==> config.mk <==
export PLATFORM = asap7
export DESIGN_NAME = vga_display_driver
export DESIGN_NICKNAME = d
export VERILOG_FILES = /design/src/rtl/vga_display_driver.sv
export SDC_FILE = /design/constraint.sdc
export NUM_CORES = 1
export LEC_CHECK = 0
export BUFFER_PORTS_ARGS = -buffer_cell BUFx2_ASAP7_75t_R
export CORE_MARGIN = 3
export CORE_UTILIZATION = 58
export CORNER = TC
export DETAILED_ROUTE_END_ITERATION = 8
export GPL_TIMING_DRIVEN = 0
export PLACE_DENSITY = 0.91
export SLEW_MARGIN = 40
export SYNTH_ARGS = -nofsm -noshare
export SYNTH_HDL_FRONTEND = slang
export SYNTH_SLANG_ARGS = --single-unit
==> constraint.sdc <==
# times in ps, capacitances in fF
create_clock -name clk -period 540 [get_ports clk]
set_input_delay 81 -clock clk [delete_from_list [all_inputs] [get_ports clk]]
set_output_delay 81 -clock clk [all_outputs]
set_load 2 [all_outputs]
==> src/rtl/vga_display_driver.sv <==
// VGA output stage: derives the pixel-rate enable from clk, runs the
// horizontal/vertical raster counters, publishes the current coordinate,
// and registers blanked colour plus active-low syncs onto the pins. Sync
// is registered on the same enable as colour, so both lag the published
// coordinate by exactly one pixel period.
module vga_display_driver #(
    parameter int CLK_DIV  = 4,
    parameter int H_ACTIVE = 640,
    parameter int H_FP     = 16,
    parameter int H_SYNC   = 96,
    parameter int H_BP     = 48,
    parameter int V_ACTIVE = 480,
    parameter int V_FP     = 10,
    parameter int V_SYNC   = 2,
    parameter int V_BP     = 33
) (
    input  logic        clk,
    input  logic        rst_n,
    input  logic [11:0] pixel_data,
    output logic [9:0]  pixel_x,
    output logic [9:0]  pixel_y,
    output logic        video_on,
    output logic        pix_ce,
    output logic        frame_start,
    output logic [3:0]  vga_r,
    output logic [3:0]  vga_g,
    output logic [3:0]  vga_b,
    output logic        vga_hs,
    output logic        vga_vs
);

    localparam int H_TOTAL = H_ACTIVE + H_FP + H_SYNC + H_BP;
    localparam int V_TOTAL = V_ACTIVE + V_FP + V_SYNC + V_BP;
    localparam int DIV_W   = $clog2(CLK_DIV);

    localparam logic [DIV_W-1:0] DIV_LAST = DIV_W'(CLK_DIV - 1);
    localparam logic [9:0] H_LAST  = 10'(H_TOTAL - 1);
    localparam logic [9:0] V_LAST  = 10'(V_TOTAL - 1);
    localparam logic [9:0] H_ACT   = 10'(H_ACTIVE);
    localparam logic [9:0] V_ACT   = 10'(V_ACTIVE);
    localparam logic [9:0] HS_BEG  = 10'(H_ACTIVE + H_FP);
    localparam logic [9:0] HS_END  = 10'(H_ACTIVE + H_FP + H_SYNC);
    localparam logic [9:0] VS_BEG  = 10'(V_ACTIVE + V_FP);
    localparam logic [9:0] VS_END  = 10'(V_ACTIVE + V_FP + V_SYNC);

    logic [DIV_W-1:0] div_cnt;
    logic [9:0]       h_cnt;
    logic [9:0]       v_cnt;
    logic             h_wrap;
    logic             v_wrap;
    logic             hs_next;
    logic             vs_next;
    logic [11:0]      rgb_next;

    assign pix_ce      = (div_cnt == DIV_LAST);
    assign h_wrap      = (h_cnt == H_LAST);
    assign v_wrap      = (v_cnt == V_LAST);
    assign frame_start = pix_ce & h_wrap & v_wrap;
    assign video_on    = (h_cnt < H_ACT) && (v_cnt < V_ACT);
    assign pixel_x     = h_cnt;
    assign pixel_y     = v_cnt;

    // Sync and colour values for the coordinate currently on pixel_x/pixel_y.
    always_comb begin
        hs_next  = ~((h_cnt >= HS_BEG) && (h_cnt < HS_END));
        vs_next  = ~((v_cnt >= VS_BEG) && (v_cnt < VS_END));
        rgb_next = video_on ? pixel_data : 12'h000;
    end

    // Pixel-enable divider: counts 0..CLK_DIV-1, pix_ce marks the last count.
    always_ff @(posedge clk or negedge rst_n) begin
        if (!rst_n) begin
            div_cnt <= '0;
        end else if (pix_ce) begin
            div_cnt <= '0;
        end else begin
            div_cnt <= div_cnt + 1'b1;
        end
    end

    // Raster counters: h steps every pixel, v steps on each h wrap.
    always_ff @(posedge clk or negedge rst_n) begin
        if (!rst_n) begin
            h_cnt <= '0;
            v_cnt <= '0;
        end else if (pix_ce) begin
            if (h_wrap) begin
                h_cnt <= '0;
                v_cnt <= v_wrap ? 10'd0 : v_cnt + 10'd1;
            end else begin
                h_cnt <= h_cnt + 10'd1;
            end
        end
    end

    // Pin register: colour and syncs captured together once per pixel.
    always_ff @(posedge clk or negedge rst_n) begin
        if (!rst_n) begin
            vga_r  <= 4'h0;
            vga_g  <= 4'h0;
            vga_b  <= 4'h0;
            vga_hs <= 1'b1;
            vga_vs <= 1'b1;
        end else if (pix_ce) begin
            vga_r  <= rgb_next[11:8];
            vga_g  <= rgb_next[7:4];
            vga_b  <= rgb_next[3:0];
            vga_hs <= hs_next;
            vga_vs <= vs_next;
        end
    end

endmodule

======== After elaboration in Yosys (flattened, before gate mapping) ========
Index checks and enable logic that the tools add are counted.
operators by class
  bitwise logic cells ..................... 4
  magnitude comparators ................... 6
  reduce and logical (&&, ||, !) cells .... 4
  equality and inequality tests ........... 3
  multiplexer cells ....................... 4
  add/subtract/negate cells ............... 3
operators with widths
  kind                                                                                   count
  10-bit by 1-bit adder with 10-bit output (second input constant)                       2
  10-bit equality test (second input constant)                                           2
  10-bit < comparator (second input constant)                                            2
  10-bit by 9-bit < comparator with 1-bit output (second input constant)                 2
  10-bit two-way mux                                                                     2
  12-bit two-way mux                                                                     1
  10-bit greater-or-equal comparator (second input constant)                             1
  10-bit by 9-bit greater-or-equal comparator with 1-bit output (second input constant)  1
  1-bit logical AND                                                                      3
  2-bit by 1-bit adder with 2-bit output (second input constant)                         1
  1-bit AND                                                                              2
  2-bit equality test (second input constant)                                            1
  2-bit two-way mux                                                                      1
  1-bit NOT                                                                              2
  2-bit AND reduction                                                                    1
word-level totals
  bits of input ports ..................... 14
  flip-flop bits (word level) ............. 36
  output and inout port bits .............. 37
  logic and storage cells ................. 32

======== Depth between registers and ports, before layout ========
Gate-level depths: netlist (run 1).
  depth in word-level cells ............... 3
  mapped depth ............................ 6
  depth with buffers taken out ............ 4

======== Least setup slack after synthesis (run 1) ========
Ideal clock, no wire load.
  kind .................................... register -> output
  from .................................... register h_cnt[0], in the netlist pixel_x[0]
  to ...................................... output port frame_start
  stages on the path, launching flop included .. 6
  arrival time ............................ 220.2 ps
  path buffers ............................ 2
  slack ................................... 238.8 ps
  data required time ...................... 459.0 ps
  path through ............................ DFFASRHQNx1 -> OR5x1 -> BUFx6f -> NOR2x1 -> AND3x1 -> BUFx2
between the ends
  longest elaborated chain between the ends .. 3
ends and longest elaborated chain
  what                      RTL line  text
  start: declaration        47        logic [9:0] h_cnt;
  start signal: assignment  91        h_cnt <= h_cnt + 10'd1;
  10-bit equality test      56        assign h_wrap = (h_cnt == H_LAST);
  1-bit AND (2 in series)   58        assign frame_start = pix_ce & h_wrap & v_wrap;
  end: declaration          24        output logic frame_start,
No other way between the ends.

======== Worst setup path after layout (run 1) ========
  from .................................... register h_cnt[2], in the netlist pixel_x[2]
  to ...................................... output port frame_start
Same word-level chain as after synthesis.

==> summary by stage, run 1 <==
Power
The power density over the cells is 3300 mW/mm^2. Summed over all cells, the static leakage comes to 0.0255 uW. The peak supply drop is 1.27 mV.

Detailed routing
The routed length per placed instance is 2.00 um. After detailed routing, the M4 layer carries 95 um of wire. The routed design uses 278 um of M3 wire. After the first detailed-routing iteration, the DRC count stood at 72. After detailed routing, the number of remaining DRC violations is 0. The detail route stage leaves a number of antenna-violating nets equal to 0. The via density per instance is 6.15. Wires add up to 617 um. The detailed-route via count is 1900.

The first TritonRoute pass finished after 4 iterations. The wire length on M2 is 203 um.

Logic synthesis
For this run, the number of Yosys warnings is 1. The mapped cell area is 26.0 sq um. The post-synthesis sequential area ratio is 52.4%. After technology mapping, the gate count stands at 170. By area the synthesized netlist is led by DFFASRHQNx1 (52%), INVx1 (6.4%), AO22x1 (6.1%). The fraction of post-synthesis cell area in the top cell type by area is 52.4%. After Yosys synthesis, and, or, nand and nor cells account for 19.4% of the synthesized area. The area fraction in compound gates after synthesis is 11.8%.

By area, the combinational part of the netlist is dominated by simple AND/OR/NAND/NOR gates. Summing the areas of all fa, ha and maj instances in the mapped netlist gives 0% of the synthesized area. DFFASRHQNx1 takes more of the synthesized area than any other cell. The synthesized design contains 36 register bits. The parity-gate share of the synthesized area counting xor and xnor cells is 7.56%.

A synthesized cell averages 0.153 sq um. The number of unique standard cell types used by synthesis is 28.

Clock tree
The number of clock sinks is 36. Gates resized during post-CTS repair numbered 0. The number of buffers inserted by hold repair at cts is 0. Clock-pin slew was measured on the worst setup and hold paths at 36 ps. The clock latency on the worst-skew pair is 53 ps. No sink is reached through more buffers than the 2 on the longest clock path. TritonCTS built the clock tree.

In this run the number of H-tree levels came out at 2. Counting the buffers created by CTS gives 5. The post-CTS setup repair buffer count is 0. The buffer cell driving the clock tree root is BUFx2.

Critical path
In this design, the stage delay of the slowest critical-path cell is 78 ps. The element type at the critical path end is an output port. The cell count of the worst reg-to-reg path is 6. For the worst setup path, the data required time is 459 ps. The critical register-to-register path startpoint is pixel_x[2]. The critical path class is reg2out. The slowest stage of the critical path is the DFFASRHQNx1 cell. The worst setup path is launched from a flip-flop.

For flop-to-flop paths, the worst setup slack is 250 ps. The worst register-to-register path ends at pixel_y[6]. The signal on the critical path passes through OR5x1 -> BUFx6f -> NOR2x1 -> AND3x1 -> BUFx2 -> BUFx2. Counting buffers and inverters, the worst setup path is 6 cells deep. The dominant cell type by count on the critical path is BUFx2. Together, buffers and inverters on the worst path number 3. The arrival time at the worst endpoint is 322 ps. In this run the worst path has a maximum fanout of 9. The kind of cell with the highest combined delay along the critical path is simple AND/OR/NAND/NOR gates.

Worst hold path
The startpoint of the most critical hold path is pixel_data[8]. The worst hold path endpoint is vga_r[0]. The path type of the worst min-delay path is in2reg.

The number of cells traversed by the worst hold path is 2.

STA
The worst pin sits at a relative slew slack of 50.3%. Adding up every negative setup slack in the final design gives 0 ps. The clock arrives with 4.76 ps of skew.

The number of hold violations in the final report is 0. For the pin with the worst max-slew slack, the measured transition is 159 ps. Setup violations remaining at the end of the flow were counted as 0. The final number of max-transition violations was 0.

Dividing the final minimum period by the clock period gives 74.5%. The peak clock frequency supported by timing is 2480 MHz. The final period demand of the worst path is 403 ps.

The slack of the critical path is 137 ps. Setup repair after global routing left no endpoint under its margin.

Die
The floorplan step defined a die boundary enclosing 161 sq um. The placement row count is 23. The number of ports placed on the die boundary is 51.

Once the floorplan was initialized, standard cells occupied 63.1% of the core. The floorplan step set the die height to 12.7 um. The total area inside the core boundary comes to 41.2 sq um.

The die extent in x is 12.7 um.

Layout
The fraction of layout cells with a size suffix above 1 is 34.2%. The final net count is 276. The layout overhead on the synthesized area is 27.8%.

The sequential standard cell area is 13.6 sq um. The number of filler instances in the final layout is 196. The final instance area is 33.3 sq um. The number of antenna cells inserted is 0. Summing all multi-input logic gate instances after layout gives 10.1 sq um.

Place
OpenSTA, run right after detailed placement, puts the worst setup slack at 202 ps. In this run the cell area measured after placement is 32.5 sq um. The half-perimeter wire length after placement is 502 um. Buffers placed on the I/O ports in this run total 50. The final estimated routing congestion in global placement is 0.534.

Global routing
Global routing used 4.57% of the available tracks. The pin count of the biggest net entering global routing is 37. For this run the aggregate overflow at the end of global routing stands at 0. The number of global-route vias before repair was 1763. The first global-routing pass estimated 945 um of wire.

Status
The flow ran to the end, and the final reports show no timing, DRC or antenna violations.

Job
The number of max-cap violations is 0.
-- registers in the layout, summed over array words and instances, names as in the netlist --
name,cells
pixel_x,10
pixel_y,10
vga_b,4
vga_g,4
vga_r,4
div_cnt,2
vga_hs,1
vga_vs,1
-- cell usage after synthesis --
master	instances
OA31x2	1
BUFx6f	2
AND4x1	3
OA21x2	5
XOR2x2	1
OA211x2	2
AND3x1	5
AO21x1	2
DFFASRHQNx1	36
OR5x1	2
AND2x2	2
BUFx2	4
AOI21x1	2
NAND2x1	2
TIEHIx1	1
XNOR2x1	3
OR4x2	1
OR2x2	6
OR3x1	9
AND5x1	3
AO22x1	12
OR4x1	10
NAND3x1	1
OAI21x1	1
XNOR2x2	8
INVx1	38
NOR2x1	7
NOR3x1	1
-- worst register-to-register path, stage by stage, from the launching register on --
cell,delay (ps)
DFFASRHQNx1,78
OR5x1,55
BUFx6f,23
OR2x2,27
BUFx6f,21
OR5x1,56
XNOR2x1,16
-- worst max path at each step --
stage / from / end
global placement: pixel_x[0] / frame_start
finish: pixel_x[2] / frame_start
floorplan: pixel_x[0] / frame_start
global route: pixel_x[0] / frame_start
CTS: pixel_x[2] / frame_start
detailed placement: pixel_x[2] / frame_start
-- cell usage in the layout, fill, tap and decap left out, types with 2 or more instances in the layout --
| cell | count |
|---|---|
| OA21x2 | 5 |
| OR5x1 | 2 |
| DFFASRHQNx1 | 36 |
| AO22x1 | 12 |
| XNOR2x2 | 8 |
| AND4x1 | 3 |
| OR4x1 | 10 |
| OA211x2 | 2 |
| AND3x1 | 5 |
| INVx1 | 38 |
| BUFx6f | 2 |
| AND2x2 | 2 |
| OR3x1 | 9 |
| NAND2x1 | 2 |
| TIEHIx1 | 36 |
| AND5x1 | 3 |
| AOI21x1 | 2 |
| BUFx2 | 59 |
| XNOR2x1 | 3 |
| AO21x1 | 2 |
| NOR2x1 | 7 |
| OR2x2 | 6 |
-- cell type report --
type                            instances  share of cell area (%)
Inverter                               38                    5.00
Multi-Input combinational cell         89                    30.3
Buffer                                  6                    1.75
Timing Repair Buffer                   50                    11.0
Clock buffer                            6                    1.71
Sequential cell                        36                    41.0
Clock inverter                          2                   0.482
Tie cell                               36                    4.73
Tap cell                               46                    4.03
-- layer usage --
layer | track usage, % | vias up | share of wire [%]
M7 | 0 | - | 0
M5 | 2.17 | 0 | 6.5
M6 | 0 | 0 | 0
M1 | - | 707 | -
M4 | 2.81 | 28 | 15
M3 | 8.53 | 152 | 45
M2 | 8.94 | 1013 | 33
-- cells by family after synthesis --
| group | Yosys count |
|---|---|
| buffers and inverters | 44 |
| xor gates and xnor gates | 12 |
| and+or+nand+nor | 52 |
| other | 1 |
| AOI/OAI and AO/OA | 25 |
| DFF | 36 |
-- through the flow --
step / hold slack, ps / instances / utilization (%) / total power (uW)
floorplan: 52.7 / 205 / - / 60.0
global route: 36.2 / 309 / 80.7 / 113
detailed placement: 56.0 / 301 / 78.9 / 65.1
global placement: 55.9 / 301 / 78.9 / 64.9
CTS: 39.9 / 309 / 80.7 / 110
finish: 40.8 / 309 / 80.7 / 110
-- report_power, final --
| part | internal [uW] | leakage (uW) | switching [uW] |
|---|---|---|---|
| registers | 53.4 | 0.00589 | 0.389 |
| clock network | 18.8 | 0.000827 | 27.7 |
| logic | 3.38 | 0.0188 | 6.09 |
| total | 75.6 | 0.0255 | 34.1 |
Note: power is estimated with default switching activity, not from simulation.
==> run 2: changes to the inputs <==
CORE_UTILIZATION = 54   (was 58)
PLACE_DENSITY = 0.86   (was 0.91)
clock period = 380 ps   (was 540 ps; I/O delays follow)
==> summary by stage, run 2 (synthesis results as in run 1) <==
Detailed routing
The antenna violation net count after detailed routing is 0. The detailed-route via count is 1902. The via density per instance is 6.10. After detailed routing, the total wire length is 608 um. The routed length per placed instance is 1.95 um.

The detailed-routing iteration count for the pre-antenna-repair pass is 2. The post-detailed-route DRC marker count is 0. The detailed router finished its first iteration with 52 violations.

Place
Before CTS, the worst setup slack after placement is 63.5 ps. Routability-driven placement finished with a final weighted congestion of 0.527. The half-perimeter wire length after placement is 495 um.

The count of input and output buffers is 50. In this run, placement finished with an instance count of 303.

Critical path
The required time at the endpoint of the critical path is 323 ps. In this design, the stage delay of the slowest critical-path cell is 75 ps. The critical path class is reg2out. The element type at the critical path end is an output port. The critical path startpoint category is a flip-flop. Among all stages on the critical path, the largest delay is contributed by DFFASRHQNx1. The arrival time at the worst endpoint is 306 ps. The buffering stage count on the worst path with inverters included is 3. The dominant cell type by count on the critical path is BUFx2. Broken down by cell family, the worst path's largest delay share belongs to simple AND/OR/NAND/NOR gates.

The critical path goes through OR5x1 -> BUFx6f -> NOR2x2 -> AND3x1 -> BUFx2 -> BUFx2. Of all nets on the critical path, the largest fanout is 9.

STA
The peak clock frequency supported by timing is 2750 MHz. The share of the clock period used by the worst path after layout is 95.6%. Headroom to the max-slew limit came out at 49.0%. The number of hold violations in the final report came to 0. The count of final setup violators is 0.

The measured slew at the worst slew-check pin is 163 ps. Setup total negative slack on the finished layout was measured at 0 ps. Setup slack on the critical path of the routed design comes to 16.6 ps. The clock skew after layout is 5.59 ps. The clock period could shrink to 363 ps. Setup repair after global routing left no endpoint under its margin. The final number of max-transition violations is 0.

Die
The placement row count is 24. The die covers 167 sq um. The die is 12.9 um tall. The initial utilization of the core area, before any placement, comes to 58.1%. 51 I/O pins were placed. The die extent in x is 12.9 um. The core region is 44.8 sq um.

Layout
The most common cell after layout, fill and taps aside is BUFx2. The number of antenna cells inserted is 0. The number of non-filler instances in the completed layout is 312. Of the cells placed in the final design, the portion with a size suffix greater than 1 is 34.8%. The layout overhead on the synthesized area is 29.2%. The net count of the finished layout is 277.

In the layout the commonest cells are BUFx2 (59), INVx1 (38), DFFASRHQNx1 (36), TIEHIx1 (36), AO22x1 (12).

Clock tree
After clock tree synthesis, the clock-pin slew on the worst setup and hold paths is 38 ps. The number of clock sinks is 36. The buffer cell driving the clock tree root is BUFx2. The clock latency on the worst-skew pair is 54 ps.

The clock tree synthesis step divided the H-tree into 2 levels. The number of buffers inserted by hold repair at cts is 0. The CTS buffer count is 5.

The CTS tree is done. The clock tree buffer depth is 2.

Power
The leakage power total is 0.0260 uW. VDD sags by at most 1.26 mV. The power density over the cells is 4960 mW/mm^2.

Global routing
The first global-routing pass estimated 923 um of wire. The global-route usage over all layers is 4.39%. The pin count of the biggest net entering global routing is 37. The number of global-route vias before repair is 1771. The global route total overflow is 0.

Worst hold path
The tightest min-delay check is of the in2reg type.

Status
The flow ran to the end, and the final reports show no timing, DRC or antenna violations.

Job
The tool flagged a number of max-cap violations equal to 0.
-- run 2: cell types whose count changed in the layout (fill, tap and decap cells not counted), sizes merged --
cell | previous run | this run
BUF | 62 | 64
INV | 40 | 39
-- run 2: report_power, final --
group | internal (uW) | total [uW] | switching, uW | leakage, uW
logic | 4.80 | 13.4 | 8.61 | 0.0191
registers | 75.9 | 76.4 | 0.546 | 0.00589
clock network | 37.1 | 76.8 | 39.7 | 0.00108
total | 118 | 167 | 48.8 | 0.0260
-- run 2: layout make-up --
cell class,instances,area (sq um)
clock inverter,1,0.102
clock buffer,7,0.773
tap,48,1.40
timing repair buffer,51,3.73
multi-input combinational,89,10.1
fill,247,11.2
buffer,6,0.583
inverter,38,1.66
tie,36,1.57
sequential,36,13.6
-- run 2: worst paths after layout --
check	start	to	slack, ps	depth (start not counted)
worst min-delay path	pixel_data[11]	vga_r[3]	15	2
min in group asynchronous	rst_n	pixel_x[1]	28	1
worst max-delay path	pixel_x[2]	frame_start	17	6
max in group asynchronous	rst_n	vga_vs	278	1
worst min register to register	div_cnt[0]	div_cnt[0]	57	0
worst max register to register	pixel_x[2]	pixel_y[6]	94	6
-- run 2: worst register-to-register path, stage delays in order, from the launching register on --
cell and delay, ps:
DFFASRHQNx1 75, OR5x1 57, BUFx6f 25, OR2x2 27, BUFx6f 21, OR5x1 53
XNOR2x1 14
-- run 2: metrics by stage --
stage	util (%)	instance area, sq um	power [uW]	hold WS (ps)
6_report	75.1	33.6	167	14.9
5_1_grt	75.1	33.6	171	11.5
4_1_cts	75.1	33.6	167	15.2
3_5_place_dp	72.8	32.6	92.5	56.3
3_3_place_gp	72.8	32.6	92.2	55.1
2_1_floorplan	-	27.6	85.2	30.3
-- run 2: what timing repair did --
item,CTS,global route
setup endpoints to repair,1,0
setup buffers,1,0
resized for setup,1,0
-- run 2: per-layer routing --
metal,wire [um],track usage (%)
M2,206,9.05
M6,0,0
M3,270,7.96
M5,38,1.91
M7,0,0
M4,92,2.69
==> run 3: changes to the inputs <==
CORE_UTILIZATION = 48   (was 54)
PLACE_DENSITY = 0.82   (was 0.86)
clock period = 323 ps   (was 380 ps; I/O delays follow)
==> summary by stage, run 3 (synthesis results as in run 1) <==
Detailed routing
Summed over all nets, wire length on M3 after detailed routing comes to 274 um. Wires add up to 625 um. In the final routing, the length of wire on M2 measures 226 um. The detailed-routing iteration count for the pre-antenna-repair pass is 4. In this run the top signal layer used is M5. The via density per instance is 6.02.

The count of nets left with antenna violations once routing finished came out at 0. The first routing iteration left 67 violations. After detailed routing, the average wire length per cell comes to 1.90 um. Detailed routing inserted a total of 1982 vias. The post-detailed-route DRC marker count is 0. The routed design uses 91 um of M4 wire.

Clock tree
The count of H-tree levels built during CTS is 2. The CTS clock-pin slew for the worst setup and hold paths is 35 ps. The clock tree buffer depth is 2. The CTS tree is done. Clock tree synthesis found a total of 36 sinks. The buffer cell driving the clock tree root is BUFx2. The number of buffers inserted by hold repair at cts is 0. The clock latency on the worst-skew pair is 53 ps. The CTS buffer count is 5.

Die
The overall die height is 13.4 um. The die extent in x is 13.4 um. The total die area is 179 sq um.

The core region is 51.2 sq um. The placement row count is 26. 51 I/O pins were placed. The starting density of the core is 50.9%.

Global routing
The global-route usage over all layers is 4.26%. The number of global-route vias before repair came to 1789. The first-pass GRT wire length is 962 um. After global routing the overflow that remains totals 0. The pin count of the biggest net entering global routing is 37.

Critical path
The master of the slowest instance on the critical path is DFFASRHQNx1. The critical register-to-register path startpoint is pixel_x[2]. In this run the worst setup path begins at pixel_y[3].

The number of buffers and inverters on the critical path is 1. At the worst endpoint, the arrival time is 265 ps. The critical path's largest stage delay is 84 ps.

STA classifies the critical path startpoint as a flip-flop. The worst setup path is of the reg2out kind. Counting cells, the worst reg-to-reg path comes to 7. For flop-to-flop paths, the worst setup slack is 23 ps. The element type at the critical path end is an output port.

For the worst setup path, the data required time is 275 ps. The worst reg2reg path endpoint is pixel_y[6]. The peak fanout along the critical path is 5.

The signal on the critical path passes through NOR2x1 -> AND5x1 -> AND3x1 -> BUFx3. The kind of cell with the highest combined delay along the critical path is simple AND/OR/NAND/NOR gates.

Worst hold path
The startpoint of the most critical hold path is pixel_data[10]. The number of cells traversed by the worst hold path is 2. The path type of the worst min-delay path is in2reg.

The worst hold path endpoint is vga_r[2].

Layout
The number of antenna diodes in the final layout is 0. The final net count is 290. After filler insertion, the fill cell instance count of the layout stands at 292. The library cell used most frequently in the layout, excluding fill and tap cells, is BUFx2.

The top cell types in the final layout, fill and taps aside, are BUFx2 (57), INVx1 (38), DFFASRHQNx1 (36), TIEHIx1 (36), BUFx3 (16). Once layout is done, the placed cells without fillers occupy 35.0 sq um. The finished layout holds 329 standard cells, fillers aside.

The layout overhead on the synthesized area is 34.4%. The fraction of layout cells with a size suffix above 1 is 37.9%.

Place
During placement, the flow inserted port buffers numbering 50. The HPWL after detailed placement is 467 um. The placed instance count is 307.

The final estimated routing congestion in global placement is 0.521. The placed cell area is 32.7 sq um.

STA
Setup violations remaining at the end of the flow were counted as 0. The share of the clock period used by the worst path after layout is 97.2%. The measured slew at the worst slew-check pin is 161 ps. The final period demand of the worst path is 314 ps.

Setup repair after global routing left no endpoint under its margin. Measured against its own limit, the worst slew margin works out to 49.8%. The setup TNS is 0 ps. The number of hold violations in the final report is 0. The clock skew after layout is 4.94 ps. The peak clock frequency supported by timing is 3190 MHz.

The final number of max-transition violations is 0.

Status
The flow ran to the end, and the final reports show no timing, DRC or antenna violations.

Power
The power density over the cells is 5770 mW/mm^2. The leakage power total is 0.0290 uW. The peak supply drop is 1.59 mV.

Job
Max-cap violations in this run came to 0.
## run 3: cell count changes in the layout (fill, tap and decap cells not counted)
cell   previous run  this run
BUFx3             1        16
BUFx2            59        57
BUFx8             0         1
INVx5             1         0
## run 3: what timing repair did
action,CTS,global route
pin swaps,1,1
hold endpoints to repair,0,0
gates resized for setup,2,0
endpoints found under the setup margin,1,1
setup buffers,11,4
## run 3: report_power, final
group | switching [uW] | total, uW | internal (uW)
registers | 0.617 | 90.0 | 89.3
clock network | 44.3 | 96.2 | 51.9
logic | 9.95 | 15.6 | 5.64
## run 3: through the flow
step	setup WS, ps	util (%)	hold slack (ps)	power [uW]
5_1_grt	0.864	68.3	5.28	208
6_report	9.09	68.3	9.89	202
3_3_place_gp	21.4	63.9	55.0	109
3_5_place_dp	19.7	63.9	55.0	109
4_1_cts	1.13	67.8	8.91	202
2_1_floorplan	48.1	-	21.8	100
## run 3: area by class of cell
cell class	instances	area [sq um]	area share, %
Sequential cell	36	13.6	39.0
Multi-Input combinational cell	89	10.1	29.0
Timing Repair Buffer	65	4.97	14.2
Inverter	38	1.66	4.75
Tie cell	36	1.57	4.50
Tap cell	52	1.52	4.34
Clock buffer	8	0.948	2.71
Buffer	5	0.510	1.46
## run 3: worst max-delay path by stage
stage	endpoint	slack, ps	cells after the start
2_1_floorplan	pixel_y[6]	48	6
3_3_place_gp	frame_start	21	6
3_5_place_dp	frame_start	20	6
4_1_cts	frame_start	1	6
5_1_grt	frame_start	0.9	5
6_report	frame_start	9	4
## run 3: routing by layer
layer	up-vias	GRT usage (%)
M1	734	-
M2	1082	9.05
M3	138	7.57
M4	28	2.79
M5	0	1.53
M6	0	0
M7	-	0
